`config.mk`:
```
export PLATFORM = ihp-sg13g2
export DESIGN_NAME = code_counter
export DESIGN_NICKNAME = d
export VERILOG_FILES = /design/src/rtl/code_pkg.sv /design/src/rtl/code_digit.sv /design/src/rtl/code_counter.sv
export SDC_FILE = /design/constraint.sdc
export NUM_CORES = 1
export LEC_CHECK = 0
export BUFFER_PORTS_ARGS = -buffer_cell sg13g2_buf_2
export CAP_MARGIN = 20
export CORE_MARGIN = 24
export CORE_UTILIZATION = 34
export CTS_CLUSTER_SIZE = 8
export DETAILED_ROUTE_END_ITERATION = 10
export HOLD_SLACK_MARGIN = 0.05
export PLACE_DENSITY = 0.65
export SLEW_MARGIN = 15
export SYNTH_ARGS = -nofsm -noshare
export SYNTH_HDL_FRONTEND = slang
export SYNTH_SLANG_ARGS = --single-unit
```
`constraint.sdc`:
```
create_clock -name clk -period 3.15 [get_ports clk]
set_input_delay 0.315 -clock clk [delete_from_list [all_inputs] [get_ports clk]]
set_output_delay 0.315 -clock clk [all_outputs]
set_load 0.05 [all_outputs]
```
`src/rtl/code_pkg.sv`:
```
// Shared code definitions: radix and 4-bit encoding of a digit index for each
// supported code.
package code_pkg;

  localparam int unsigned CODE_BIN     = 0;
  localparam int unsigned CODE_BCD     = 1;
  localparam int unsigned CODE_GRAY    = 2;
  localparam int unsigned CODE_AIKEN   = 3;
  localparam int unsigned CODE_STIBITZ = 4;

  function automatic logic [4:0] code_radix(input int unsigned mode);
    case (mode)
      CODE_BCD, CODE_AIKEN, CODE_STIBITZ: return 5'd10;
      default:                            return 5'd16;
    endcase
  endfunction

  function automatic logic [3:0] code_encode(input int unsigned mode, input logic [3:0] idx);
    case (mode)
      CODE_GRAY:    return idx ^ (idx >> 1);
      // Aiken 2421 skips the six codes 0101..1010
      CODE_AIKEN:   return (idx < 4'd5) ? idx : idx + 4'd6;
      CODE_STIBITZ: return idx + 4'd3;
      default:      return idx;
    endcase
  endfunction

endpackage

```
`src/rtl/code_digit.sv`:
```
// One counter digit: index register with clamped load, up/down step on
// carry_in, and encoded output.
module code_digit
  import code_pkg::*;
#(
  parameter int unsigned MODE = 0
) (
  input  logic       clk,
  input  logic       rst,
  input  logic       carry_in,
  input  logic       up,
  input  logic       load,
  input  logic [3:0] load_idx,
  output logic [3:0] code,
  output logic       at_lim,
  output logic       carry_out
);

  localparam logic [4:0] Radix  = code_radix(MODE);
  localparam logic [3:0] MaxIdx = 4'(Radix - 5'd1);

  logic [3:0] idx_q, idx_d;
  logic [3:0] load_clamped;

  always_comb begin
    load_clamped = ({1'b0, load_idx} >= Radix) ? MaxIdx : load_idx;
    at_lim       = up ? (idx_q == MaxIdx) : (idx_q == 4'd0);
    carry_out    = carry_in & at_lim;

    idx_d = idx_q;
    if (load) begin
      idx_d = load_clamped;
    end else if (carry_in) begin
      if (up) idx_d = at_lim ? 4'd0 : idx_q + 4'd1;
      else    idx_d = at_lim ? MaxIdx : idx_q - 4'd1;
    end
  end

  always_ff @(posedge clk or posedge rst) begin
    if (rst) idx_q <= 4'd0;
    else     idx_q <= idx_d;
  end

  assign code = code_encode(MODE, idx_q);

endmodule

```
`src/rtl/code_counter.sv`:
```
// Multi-digit up/down counter emitting each digit in a selectable 4-bit code,
// with wrap or saturate at the range ends, parallel load and overflow pulse.
module code_counter
  import code_pkg::*;
#(
  parameter int unsigned DIGITS = 4,
  parameter int unsigned MODE   = 0,
  parameter int unsigned WRAP   = 1
) (
  input  logic                  clk,
  input  logic                  rst,
  input  logic                  en,
  input  logic                  up,
  input  logic                  load,
  input  logic [4*DIGITS-1:0]   load_idx,
  output logic [4*DIGITS-1:0]   q,
  output logic                  ovf,
  output logic                  at_lim
);

  localparam bit Saturate = (WRAP == 0);

  logic [DIGITS:0]   carry;
  logic [DIGITS-1:0] dig_lim;
  logic              ovf_d;

  assign at_lim = &dig_lim;

  // Saturation blocks the step at digit 0, so no digit ever moves at the limit.
  assign carry[0] = en & ~(Saturate & at_lim);

  for (genvar g = 0; g < DIGITS; g++) begin : g_digit
    code_digit #(
      .MODE(MODE)
    ) u_digit (
      .clk      (clk),
      .rst      (rst),
      .carry_in (carry[g]),
      .up       (up),
      .load     (load),
      .load_idx (load_idx[4*g +: 4]),
      .code     (q[4*g +: 4]),
      .at_lim   (dig_lim[g]),
      .carry_out(carry[g+1])
    );
  end

  // Ripple out of the top digit is a wrap; a blocked step is a saturation hit.
  assign ovf_d = ~load & (carry[DIGITS] | (Saturate & en & at_lim));

  always_ff @(posedge clk or posedge rst) begin
    if (rst) ovf <= 1'b0;
    else     ovf <= ovf_d;
  end

endmodule
```
## After elaboration in Yosys (flattened, before gate mapping)

Cells that the tools add are included.

| storage, ports and cells | value |
|---|---|
| register bits after elaboration | 17 |
| input bits | 21 |
| output and inout port bits | 18 |
| word-level logic and storage cells | 56 |

| cells by class | value |
|---|---|
| $add $sub $neg | 8 |
| eq/ne operators | 4 |
| mux-type cells | 24 |
| bitwise operators | 6 |
| reduce and logical (&&, ||, !) cells | 9 |

Operators by type and width:

| kind | number |
|---|---|
| two-way mux 4 bit | 20 |
| adder 4 x 1 -> 4 bit (second input constant) | 4 |
| equality test 4 bit (second input constant) | 4 |
| zero test 4 bit | 4 |
| subtractor 4 x 1 -> 4 bit (second input constant) | 4 |
| nonzero test 2 bit | 4 |
| bitwise AND 1 bit | 5 |
| two-way mux 1 bit | 4 |
| AND reduction 4 bit | 1 |
| NOT 1 bit | 1 |

## Depth between registers and ports, before layout

Gate-level depths: netlist of the first run.

| depth | value |
|---|---|
| word-level depth | 7 |
| gate-level depth with buffers | 7 |
| gate-level depth less buffers | 4 |

## Modules after synthesis

A second synthesis of the first run with hierarchy kept.

| unflattened totals | value |
|---|---|
| cell total of the unflattened synthesis | 108 |
| area, all modules | 1,892.4 um^2 |

Modules (own cells, without submodules):

| module | times used | cells each | area each (um^2) | sequential area each (um^2) |
|---|---|---|---|---|
| code_digit | 4 | 26 | 453.6 | 196.0 |
| code_counter | 1 | 4 | 78.0 | 49.0 |

## Least setup slack after synthesis of the first run

OpenSTA, ideal clock, no wires.

| timing | value |
|---|---|
| path type | in2out |
| from | input up |
| to | output at_lim |
| data arrival time | 1.417 ns |
| data required time | 2.835 ns |
| slack | 1.418 ns |
| stages | 6 |
| path buffers | 2 |
| cell sequence | buf_8 > or4_1 > mux2_1 > buf_4 > or2_1 > nor3_1 |

| between the ends | value |
|---|---|
| longest elaborated chain between the ends | 2 |
| elaborated cells on any way between the ends | 5 |
| classes of those cells | mux (4); reduce/logical (1) |

RTL lines:

| what | RTL line | RTL |
|---|---|---|
| start, declared | code_counter.sv:13 | `input logic up,` |
| two-way mux 1 bit | code_digit.sv:27 | `at_lim = up ? (idx_q == MaxIdx) : (idx_q == 4'd0);` |
| AND reduction 4 bit * | code_counter.sv:27 | `assign at_lim = &dig_lim;` |
| end, declared | code_counter.sv:18 | `output logic at_lim` |

Every way passes the cells marked *; elsewhere a longest branch is shown, timed or not.

## Worst setup path in the final report of the first run

Ends and elaborated chain as after synthesis.

==> impl_metrics.py, run 1 <==
metrics = {
    "status": {
        "outcome": "finished, final reports clean",
    },
    "timing": {
        "final_max_slew_viol_count": 0,
        "hold_viol_final": 0,
        "fin_tns_setup_ns": 0,
        "holdWs_ns": 0.2868,
        "layout_setup_ws_ns": 1.416,
        "setup_viol": 0,
        "slew_headroom_pct": 89.64,
        "rsz0062_at_grt": "false",
        "fmax_ghz": 0.5765,
        "fin_skew_ns": 0.004284,
        "min_period_ns": 1.734,
        "post-route-period-util_pct": 55.06,
        "tightestPinTransition_ns": 0.2598,
        "drv_fanout": 0,
    },
    "clock_network": {
        "clkLatencyLatePin_ns": 0.19,
        "cts_tree": "built",
        "cts_root_buffer": "buf_4",
        "clk_pin_slew_ns": 0.04,
        "clk_path_buf_depth": 2,
        "cts_sinks": 17,
        "cts_max_level": 2,
        "cts-buffers-inserted": 5,
        "cts_setup_buffers": 0,
        "ctsResizeCount": 0,
        "hold_buffers": 0,
    },
    "global_routing": {
        "antenna_found_initial": 0,
        "first_global_vias": 1221,
        "globalRouteOverflowTotal": 0,
        "grt_start_max_net_pins": 9,
        "grt_pass1_wl_um": 7689,
        "grt_usage_pct": 3.970,
    },
    "finish": {
        "final_nets": 224,
        "final_common_cell": "buf_2",
        "n_antenna_cell": 0,
        "area_delta_synth_final_pct": 16.48,
        "multi_input_area_um2": 1299,
        "drive_above_1_share_pct": 22.06,
        "fill_cells": 416,
        "fin_util_pct": 41.28,
        "seqCellArea_um2": 832.8,
        "mostFrequentLayoutCells": "38 x buf_2, 19 x o21ai_1, 17 x dfrbpq_1, 17 x buf_1, 13 x or4_1",
    },
    "drt": {
        "ant_nets": 0,
        "wire_per_inst_um": 23.74,
        "drtIter0Drc": 61,
        "vias_per_cell": 5.990,
        "num_vias": 1222,
        "wirelength_um": 4842,
        "dr_wl_metal3_um": 1981,
        "wl_metal4_um": 64,
        "drt-metal2-wl_um": 2796,
        "dr.pass1.iters": 4,
        "drc": 0,
    },
    "critical_path": {
        "cp_top_family": "buffers and inverters",
        "cp-end-kind": "output port",
        "startpoint_type": "input pin",
        "crit_buf_inv": 4,
        "critPathSlowestCell": "or4_1",
        "required_ns": 2.83,
        "cp_slowest_stage_delay_ns": 0.23,
        "arrival_ns": 1.42,
        "cp_max_fo": 7,
        "worstSetupPathType": "input pin to output port",
        "crit_chain": "buf_2 -> buf_1 -> buf_1 -> or4_1 -> mux2_1 -> or2_1 -> nor3_1 -> buf_2",
    },
    "yosys": {
        "ys_ff_latch": 17,
        "syn_area_per_cell_um2": 15.08,
        "yosysSeqAreaShare_pct": 35.86,
        "yosys-top-cells-area": "dfrbpq_1 36%, or4_1 8.1%, o21ai_1 7.4%",
        "synth_top_area_cell": "dfrbpq_1",
        "yosys.cell_types.count": 28,
        "yosysTopAreaCellShare_pct": 35.86,
        "yosysWarnings": 1,
        "syn_area_um2": 2322,
        "synth_cells": 154,
        "synth_nets": 175,
    },
    "floorplan": {
        "start_util_pct": 35.44,
        "coreArea_um2": 6554,
        "die_h_um": 130.6,
        "ios": 39,
        "nWellTaps": 0,
        "dieArea_um2": 17070,
        "fp-row-count": 21,
        "dieWidth_um": 130.6,
    },
    "pwr": {
        "p_int_mw": 0.4353,
        "power_frac_comb_pct": 24.8,
        "irDropWorstVdd_v": 0.001410,
        "p_sw_mw": 0.1716,
        "sw_frac_of_total_pct": 28.26,
        "p_total_mw": 0.6071,
        "clkPwrFrac_pct": 19.1,
        "p_per_area_nw_per_um2": 224.4,
        "seq_power_share_pct": 56.0,
        "p_leak_nw": 252.6,
    },
    "flow_run": {
        "maxCapViolations": 0,
    },
    "hold_path": {
        "worstHoldPathType": "input pin to flop",
    },
    "placed_design": {
        "dp_hpwl_um": 3891,
        "gp_congestion": 0.4882,
        "io_buffer_count": 38,
        "dp_slack_ns": 1.404,
    },
}
-- power groups by stage --
stage	logic [mW]	registers, mW	clock network (mW)
global route	0.164	0.344	0.129
finish	0.151	0.340	0.116
floorplan	0.0728	0.379	0
detailed placement	0.152	0.344	0
CTS	0.152	0.341	0.120
global placement	0.151	0.343	0
-- sequential cells by signal (all words and copies together) (netlist names) --
signal                count
g_digit.u_digit.code     16
ovf                       1
-- through the flow --
step           area (um^2)  cells
2_1_floorplan         2322    154
3_3_place_gp          2616    196
3_5_place_dp          2616    196
4_1_cts               2705    204
5_1_grt               2705    204
6_report              2705    204
-- metal layers --
| layer | GRT usage [%] | part of all wire [%] |
|---|---|---|
| Metal2 | 10.80 | 58 |
| Metal3 | 5.696 | 41 |
| Metal4 | 0 | 1.3 |
| Metal5 | 0 | 0 |
-- cell usage after synthesis (all sizes together) --
cell and n:
nor3 5, xnor2 3, xor2 6, nor4 5, mux2 3, nand3 11, and3 2, buf 13
nand4 3, or2 5, nand2b 1, o21ai 19, or3 1, nor2 4, nor2b 12, a21oi 3
dfrbpq 17, and4 2, or4 13, a221oi 2, inv 3, nand2 10, and2 5, a22oi 6
-- path summary, 6_finish.rpt --
path | start | endpoint | slack [ns] | depth (start not counted)
min in group asynchronous | rst | g_digit[1].u_digit.code[0]$_DFFE_PP0P_ | 0.34 | 2
worst min register to register | g_digit[1].u_digit.code[2]$_DFFE_PP0P_ | g_digit[1].u_digit.code[2]$_DFFE_PP0P_ | 0.42 | 3
worst min-delay path | load_idx[4] | g_digit[1].u_digit.code[0]$_DFFE_PP0P_ | 0.29 | 3
max in group asynchronous | rst | g_digit[3].u_digit.code[0]$_DFFE_PP0P_ | 2.50 | 3
worst max register to register | g_digit[0].u_digit.code[0]$_DFFE_PP0P_ | g_digit[2].u_digit.code[2]$_DFFE_PP0P_ | 1.81 | 6
worst max-delay path | up | at_lim | 1.42 | 8
-- logic make-up after synthesis --
family / Yosys count / share of synthesized area (%)
AOI/OAI and AO/OA: 30 / 12.65
xor gates and xnor gates: 9 / 5.626
buffers and inverters: 16 / 8.204
DFF: 17 / 35.86
muxes: 3 / 2.344
and+or+nand+nor: 79 / 35.32
-- cell type report --
cell class / instances / share of cell area (%)
Clock buffer: 5 / 2.683
Clock inverter: 3 / 0.6036
Inverter: 3 / 0.6036
Multi-Input combinational cell: 121 / 48.02
Sequential cell: 17 / 30.78
Timing Repair Buffer: 55 / 17.30
-- worst reg2reg max path, stage delays in order (launching register included) --
cell      delay [ns]
dfrbpq_1        0.24
nor4_2          0.21
a22oi_1         0.16
buf_1           0.18
buf_1           0.17
or4_1           0.23
nand3_1         0.04
Note: power is estimated with default switching activity, not from simulation.
==> inputs of run 2 (changes only) <==
==> constraint.sdc (replaced) <==
create_clock -name clk -period 1.73 [get_ports clk]
set_input_delay 0.173 -clock clk [delete_from_list [all_inputs] [get_ports clk]]
set_output_delay 0.173 -clock clk [all_outputs]
set_load 0.05 [all_outputs]
==> run 2 against run 1 <==
Net effect: global-route usage shrank 0.12 points; hold slack lost 0.14 ns; highest routed layer unchanged; die area is the same.
==> impl_metrics.py, run 2 (same netlist as run 1, synthesis figures left out) <==
metrics = {
    "placed_design": {
        "dp_hpwl_um": 3822,
        "io_buffer_count": 38,
        "gp_congestion": 0.4951,
        "placed_area_um2": 2616,
        "dp_slack_ns": 0.3500,
    },
    "clock_network": {
        "cts-buffers-inserted": 5,
        "cts_setup_buffers": 0,
        "ctsResizeCount": 0,
        "cts_max_level": 2,
        "clkLatencyLatePin_ns": 0.19,
        "clk_path_buf_depth": 2,
        "clk_pin_slew_ns": 0.04,
        "cts_tree": "built",
        "cts_sinks": 17,
        "hold_buffers": 0,
        "cts_root_buffer": "buf_4",
    },
    "finish": {
        "area_delta_synth_final_pct": 16.48,
        "drive_above_1_share_pct": 22.06,
        "largest_register_ffs": 16,
        "final_nets": 224,
        "mostFrequentLayoutCells": "38 x buf_2, 19 x o21ai_1, 17 x dfrbpq_1, 17 x buf_1, 13 x or4_1",
        "final_common_cell": "buf_2",
        "fin_util_pct": 41.28,
        "stdcell_area_um2": 2705,
        "n_antenna_cell": 0,
    },
    "timing": {
        "rsz0062_at_grt": "false",
        "fin_tns_setup_ns": 0,
        "setup_viol": 0,
        "fmax_ghz": 0.6918,
        "hold_viol_final": 0,
        "final_max_slew_viol_count": 0,
        "min_period_ns": 1.446,
        "fin_skew_ns": 0.003632,
        "layout_setup_ws_ns": 0.2844,
        "slew_headroom_pct": 89.53,
        "tightestPinTransition_ns": 0.2624,
        "drv_fanout": 0,
        "post-route-period-util_pct": 83.56,
    },
    "global_routing": {
        "antenna_found_initial": 0,
        "grt_usage_pct": 3.854,
        "grt_pass1_wl_um": 7408,
        "first_global_vias": 1211,
        "grt_start_max_net_pins": 9,
        "globalRouteOverflowTotal": 0,
    },
    "status": {
        "outcome": "finished, final reports clean",
    },
    "drt": {
        "wirelength_um": 4713,
        "vias_per_cell": 6.074,
        "ant_nets": 0,
        "drtIter0Drc": 71,
        "drc": 0,
        "num_vias": 1239,
        "dr.pass1.iters": 4,
        "wire_per_inst_um": 23.10,
    },
    "critical_path": {
        "crit_buf_inv": 1,
        "worstSetupPathType": "flop to output port",
        "crit_chain": "or4_1 -> mux2_1 -> or2_1 -> nor3_1 -> buf_2",
        "cp_top_family": "simple AND/OR/NAND/NOR gates",
        "cp_max_fo": 7,
        "critPathSlowestCell": "dfrbpq_1",
        "startpoint_type": "flop",
        "cp-end-kind": "output port",
        "arrival_ns": 1.27,
        "required_ns": 1.56,
        "cp_slowest_stage_delay_ns": 0.24,
    },
    "pwr": {
        "p_total_mw": 1.104,
        "irDropWorstVdd_v": 0.001694,
        "p_leak_nw": 250.6,
        "p_per_area_nw_per_um2": 408.1,
    },
    "floorplan": {
        "coreArea_um2": 6554,
        "dieArea_um2": 17070,
        "fp-row-count": 21,
        "start_util_pct": 35.44,
        "die_h_um": 130.6,
        "dieWidth_um": 130.6,
        "nWellTaps": 0,
        "ios": 39,
    },
    "hold_path": {
        "worstHoldPathType": "input pin to flop",
    },
    "flow_run": {
        "maxCapViolations": 0,
    },
}
-- run 2: cell counts in the layout (fill, tap and decap cells not counted) --
Identical to the previous run, type by type.
-- run 2: worst paths after layout --
path	from	endpoint	slack [ns]	cells after the start
hold / removal	load_idx[0]	g_digit[0].u_digit.code[0]$_DFFE_PP0P_	0.14	3
min in group asynchronous	rst	g_digit[1].u_digit.code[0]$_DFFE_PP0P_	0.23	2
setup reg to reg	g_digit[0].u_digit.code[0]$_DFFE_PP0P_	g_digit[2].u_digit.code[2]$_DFFE_PP0P_	0.48	5
setup / recovery	g_digit[1].u_digit.code[0]$_DFFE_PP0P_	at_lim	0.28	5
max in group asynchronous	rst	ovf$_DFF_PP0_	1.20	3
hold reg to reg	g_digit[1].u_digit.code[2]$_DFFE_PP0P_	g_digit[1].u_digit.code[2]$_DFFE_PP0P_	0.42	3
-- run 2: cell type report --
| cell class | instances | area (um^2) |
|---|---|---|
| Multi-Input combinational cell | 121 | 1299 |
| Inverter | 3 | 16.33 |
| Clock inverter | 3 | 16.33 |
| Timing Repair Buffer | 55 | 468.1 |
| Clock buffer | 5 | 72.58 |
| Sequential cell | 17 | 832.8 |
| Fill cell | 422 | 3848 |
-- run 2: metrics by stage --
stage	hold WS, ns	cells
2_1_floorplan	0.2718	154
3_3_place_gp	0.3404	196
3_5_place_dp	0.3417	196
4_1_cts	0.1382	204
5_1_grt	0.1339	204
6_report	0.1422	204
-- run 2: per-layer routing --
metal / GRT usage, % / wire (um) / up-vias
Metal1: - / - / 678
Metal5: 0 / 0 / -
Metal3: 5.778 / 1943 / 22
Metal4: 0 / 78 / 0
Metal2: 10.16 / 2691 / 539
-- run 2: worst reg2reg max path, stage by stage, from the launching register on --
cell and delay (ns):
dfrbpq_1 0.27, and4_1 0.21, a22oi_1 0.19, buf_1 0.19, or4_1 0.23, nand3_1 0.04
-- run 2: report_power, final --
part | internal [mW] | switching, mW
registers | 0.575 | 0.0432
logic | 0.106 | 0.168
clock network | 0.111 | 0.0997
==> inputs of run 3 (changes only) <==
==> constraint.sdc (replaced) <==
create_clock -name clk -period 1.4 [get_ports clk]
set_input_delay 0.14 -clock clk [delete_from_list [all_inputs] [get_ports clk]]
set_output_delay 0.14 -clock clk [all_outputs]
set_load 0.05 [all_outputs]
==> run 3 against run 2 <==
Net effect: hold slack worse by 0.033 ns; clock skew is 0.0012 ns higher; first-iteration DRC count is 30% higher; power is 24% higher; cell count is 0.98% higher; critical path type unchanged; critical endpoint unchanged.
==> impl_metrics.py, run 3 (same netlist as run 1, synthesis figures left out) <==
metrics = {
    "placed_design": {
        "dp_hpwl_um": 3863,
        "placed_area_um2": 2640,
        "dp_cells": 198,
        "gp_congestion": 0.4912,
        "io_buffer_count": 38,
    },
    "timing": {
        "fin_tns_setup_ns": 0,
        "drv_fanout": 0,
        "final_max_slew_viol_count": 0,
        "min_period_ns": 1.280,
        "setup_viol": 0,
        "fmax_ghz": 0.7812,
        "tightestPinTransition_ns": 0.2411,
        "hold_viol_final": 0,
        "post-route-period-util_pct": 91.43,
        "rsz0062_at_grt": "false",
        "fin_skew_ns": 0.004855,
        "holdWs_ns": 0.1093,
        "slew_headroom_pct": 90.38,
    },
    "pwr": {
        "p_sw_mw": 0.3843,
        "p_per_area_nw_per_um2": 495.8,
        "sw_frac_of_total_pct": 28.09,
        "p_int_mw": 0.9838,
        "irDropWorstVdd_v": 0.002138,
        "clkPwrFrac_pct": 18.8,
        "p_total_mw": 1.368,
        "seq_power_share_pct": 56.2,
        "p_leak_nw": 247.1,
        "power_frac_comb_pct": 25.0,
    },
    "drt": {
        "wirelength_um": 4895,
        "vias_per_cell": 5.922,
        "num_vias": 1220,
        "dr.pass1.iters": 4,
        "wire_per_inst_um": 23.76,
        "ant_nets": 0,
        "drc": 0,
        "drtIter0Drc": 92,
    },
    "critical_path": {
        "worstSetupPathType": "flop to output port",
        "critPathSlowestCell": "dfrbpq_2",
        "cp_top_family": "simple AND/OR/NAND/NOR gates",
        "arrival_ns": 1.14,
        "cp_slowest_stage_delay_ns": 0.22,
        "rrSetupSlack_ns": 0.25,
        "crit_buf_inv": 1,
        "crit_chain": "or4_1 -> mux2_1 -> or2_1 -> nor3_2 -> buf_8",
        "cp_max_fo": 7,
        "required_ns": 1.26,
        "cp-end-kind": "output port",
        "startpoint_type": "flop",
    },
    "floorplan": {
        "ios": 39,
        "nWellTaps": 0,
        "start_util_pct": 35.44,
        "die_h_um": 130.6,
        "coreArea_um2": 6554,
        "fp-row-count": 21,
        "dieWidth_um": 130.6,
        "dieArea_um2": 17070,
    },
    "finish": {
        "largest_register_ffs": 16,
        "final_common_cell": "buf_2",
        "fill_cells": 423,
        "area_delta_synth_final_pct": 18.83,
        "mostFrequentLayoutCells": "38 x buf_2, 19 x o21ai_1, 18 x buf_1, 14 x dfrbpq_1, 13 x or4_1",
        "drive_above_1_share_pct": 24.76,
        "fin_cells": 206,
        "stdcell_area_um2": 2760,
        "n_antenna_cell": 0,
        "final_nets": 226,
    },
    "flow_run": {
        "maxCapViolations": 0,
    },
    "global_routing": {
        "antenna_found_initial": 0,
        "grt_pass1_wl_um": 7653,
        "first_global_vias": 1196,
        "grt_usage_pct": 3.918,
        "grt_start_max_net_pins": 9,
        "globalRouteOverflowTotal": 0,
    },
    "status": {
        "outcome": "finished, final reports clean",
    },
    "clock_network": {
        "clk_path_buf_depth": 2,
        "cts_sinks": 17,
        "cts_root_buffer": "buf_4",
        "cts-buffers-inserted": 5,
        "cts_tree": "built",
        "clk_pin_slew_ns": 0.04,
        "hold_buffers": 0,
        "cts_max_level": 2,
        "clkLatencyLatePin_ns": 0.19,
    },
    "hold_path": {
        "worstHoldPathType": "input pin to flop",
    },
}
run 3: final cells by class:
type                       instances  area (um^2)  share of cell area (%)
sequential                        17        838.3                   30.37
clock inverter                     3        16.33                  0.5917
clock buffer                       5        72.58                   2.630
multi-input combinational        121         1317                   47.73
timing repair buffer              57        499.0                   18.08
inverter                           3        16.33                  0.5917
run 3: per-stage QoR:
stage	util (%)	setup slack (ns)
after floorplan	-	0.06326
after global placement	40.28	0.1597
after detailed placement	40.28	0.1458
after CTS	41.64	0.02053
after global routing	42.11	0.02093
final	42.11	0.1199
run 3: metal layers:
| metal | part of all wire, % | GRT usage, % | routed length, um | vias to the layer above |
|---|---|---|---|---|
| Metal2 | 59 | 10.53 | 2904 | 531 |
| Metal1 | - | - | - | 678 |
| Metal3 | 40 | 5.717 | 1954 | 11 |
| Metal5 | 0 | 0 | 0 | - |
| Metal4 | 0.76 | 0 | 37 | 0 |
run 3: worst paths after layout:
| path | from | end | cells after the start |
|---|---|---|---|
| setup / recovery | g_digit[1].u_digit.code[0]$_DFFE_PP0P_ | at_lim | 5 |
| hold / removal | load_idx[1] | g_digit[0].u_digit.code[1]$_DFFE_PP0P_ | 3 |
| setup reg to reg | g_digit[0].u_digit.code[0]$_DFFE_PP0P_ | g_digit[2].u_digit.code[3]$_DFFE_PP0P_ | 5 |
| hold reg to reg | g_digit[1].u_digit.code[0]$_DFFE_PP0P_ | g_digit[1].u_digit.code[0]$_DFFE_PP0P_ | 2 |
| max in group asynchronous | rst | g_digit[2].u_digit.code[3]$_DFFE_PP0P_ | 3 |
| min in group asynchronous | rst | g_digit[0].u_digit.code[0]$_DFFE_PP0P_ | 2 |
run 3: timing repair:
| action | CTS | global route |
|---|---|---|
| setup buffers | 0 | 0 |
| setup endpoints to repair | 0 | 1 |
| resized for setup | 0 | 6 |
run 3: power by group through the flow:
stage | logic (mW) | clock network (mW) | registers [mW]
final | 0.341 | 0.257 | 0.769
after global routing | 0.371 | 0.287 | 0.780
after CTS | 0.345 | 0.268 | 0.767
after detailed placement | 0.344 | 0 | 0.773
after global placement | 0.341 | 0 | 0.772
after floorplan | 0.164 | 0 | 0.853
run 3: worst reg2reg max path, delay by kind of cell (launching register included):
family                 cells  stage delay [ns]
AOI/OAI and AO/OA          1             0.11
and+or+nand+nor            3             0.48
buffers and inverters      1             0.17
DFF                        1             0.26
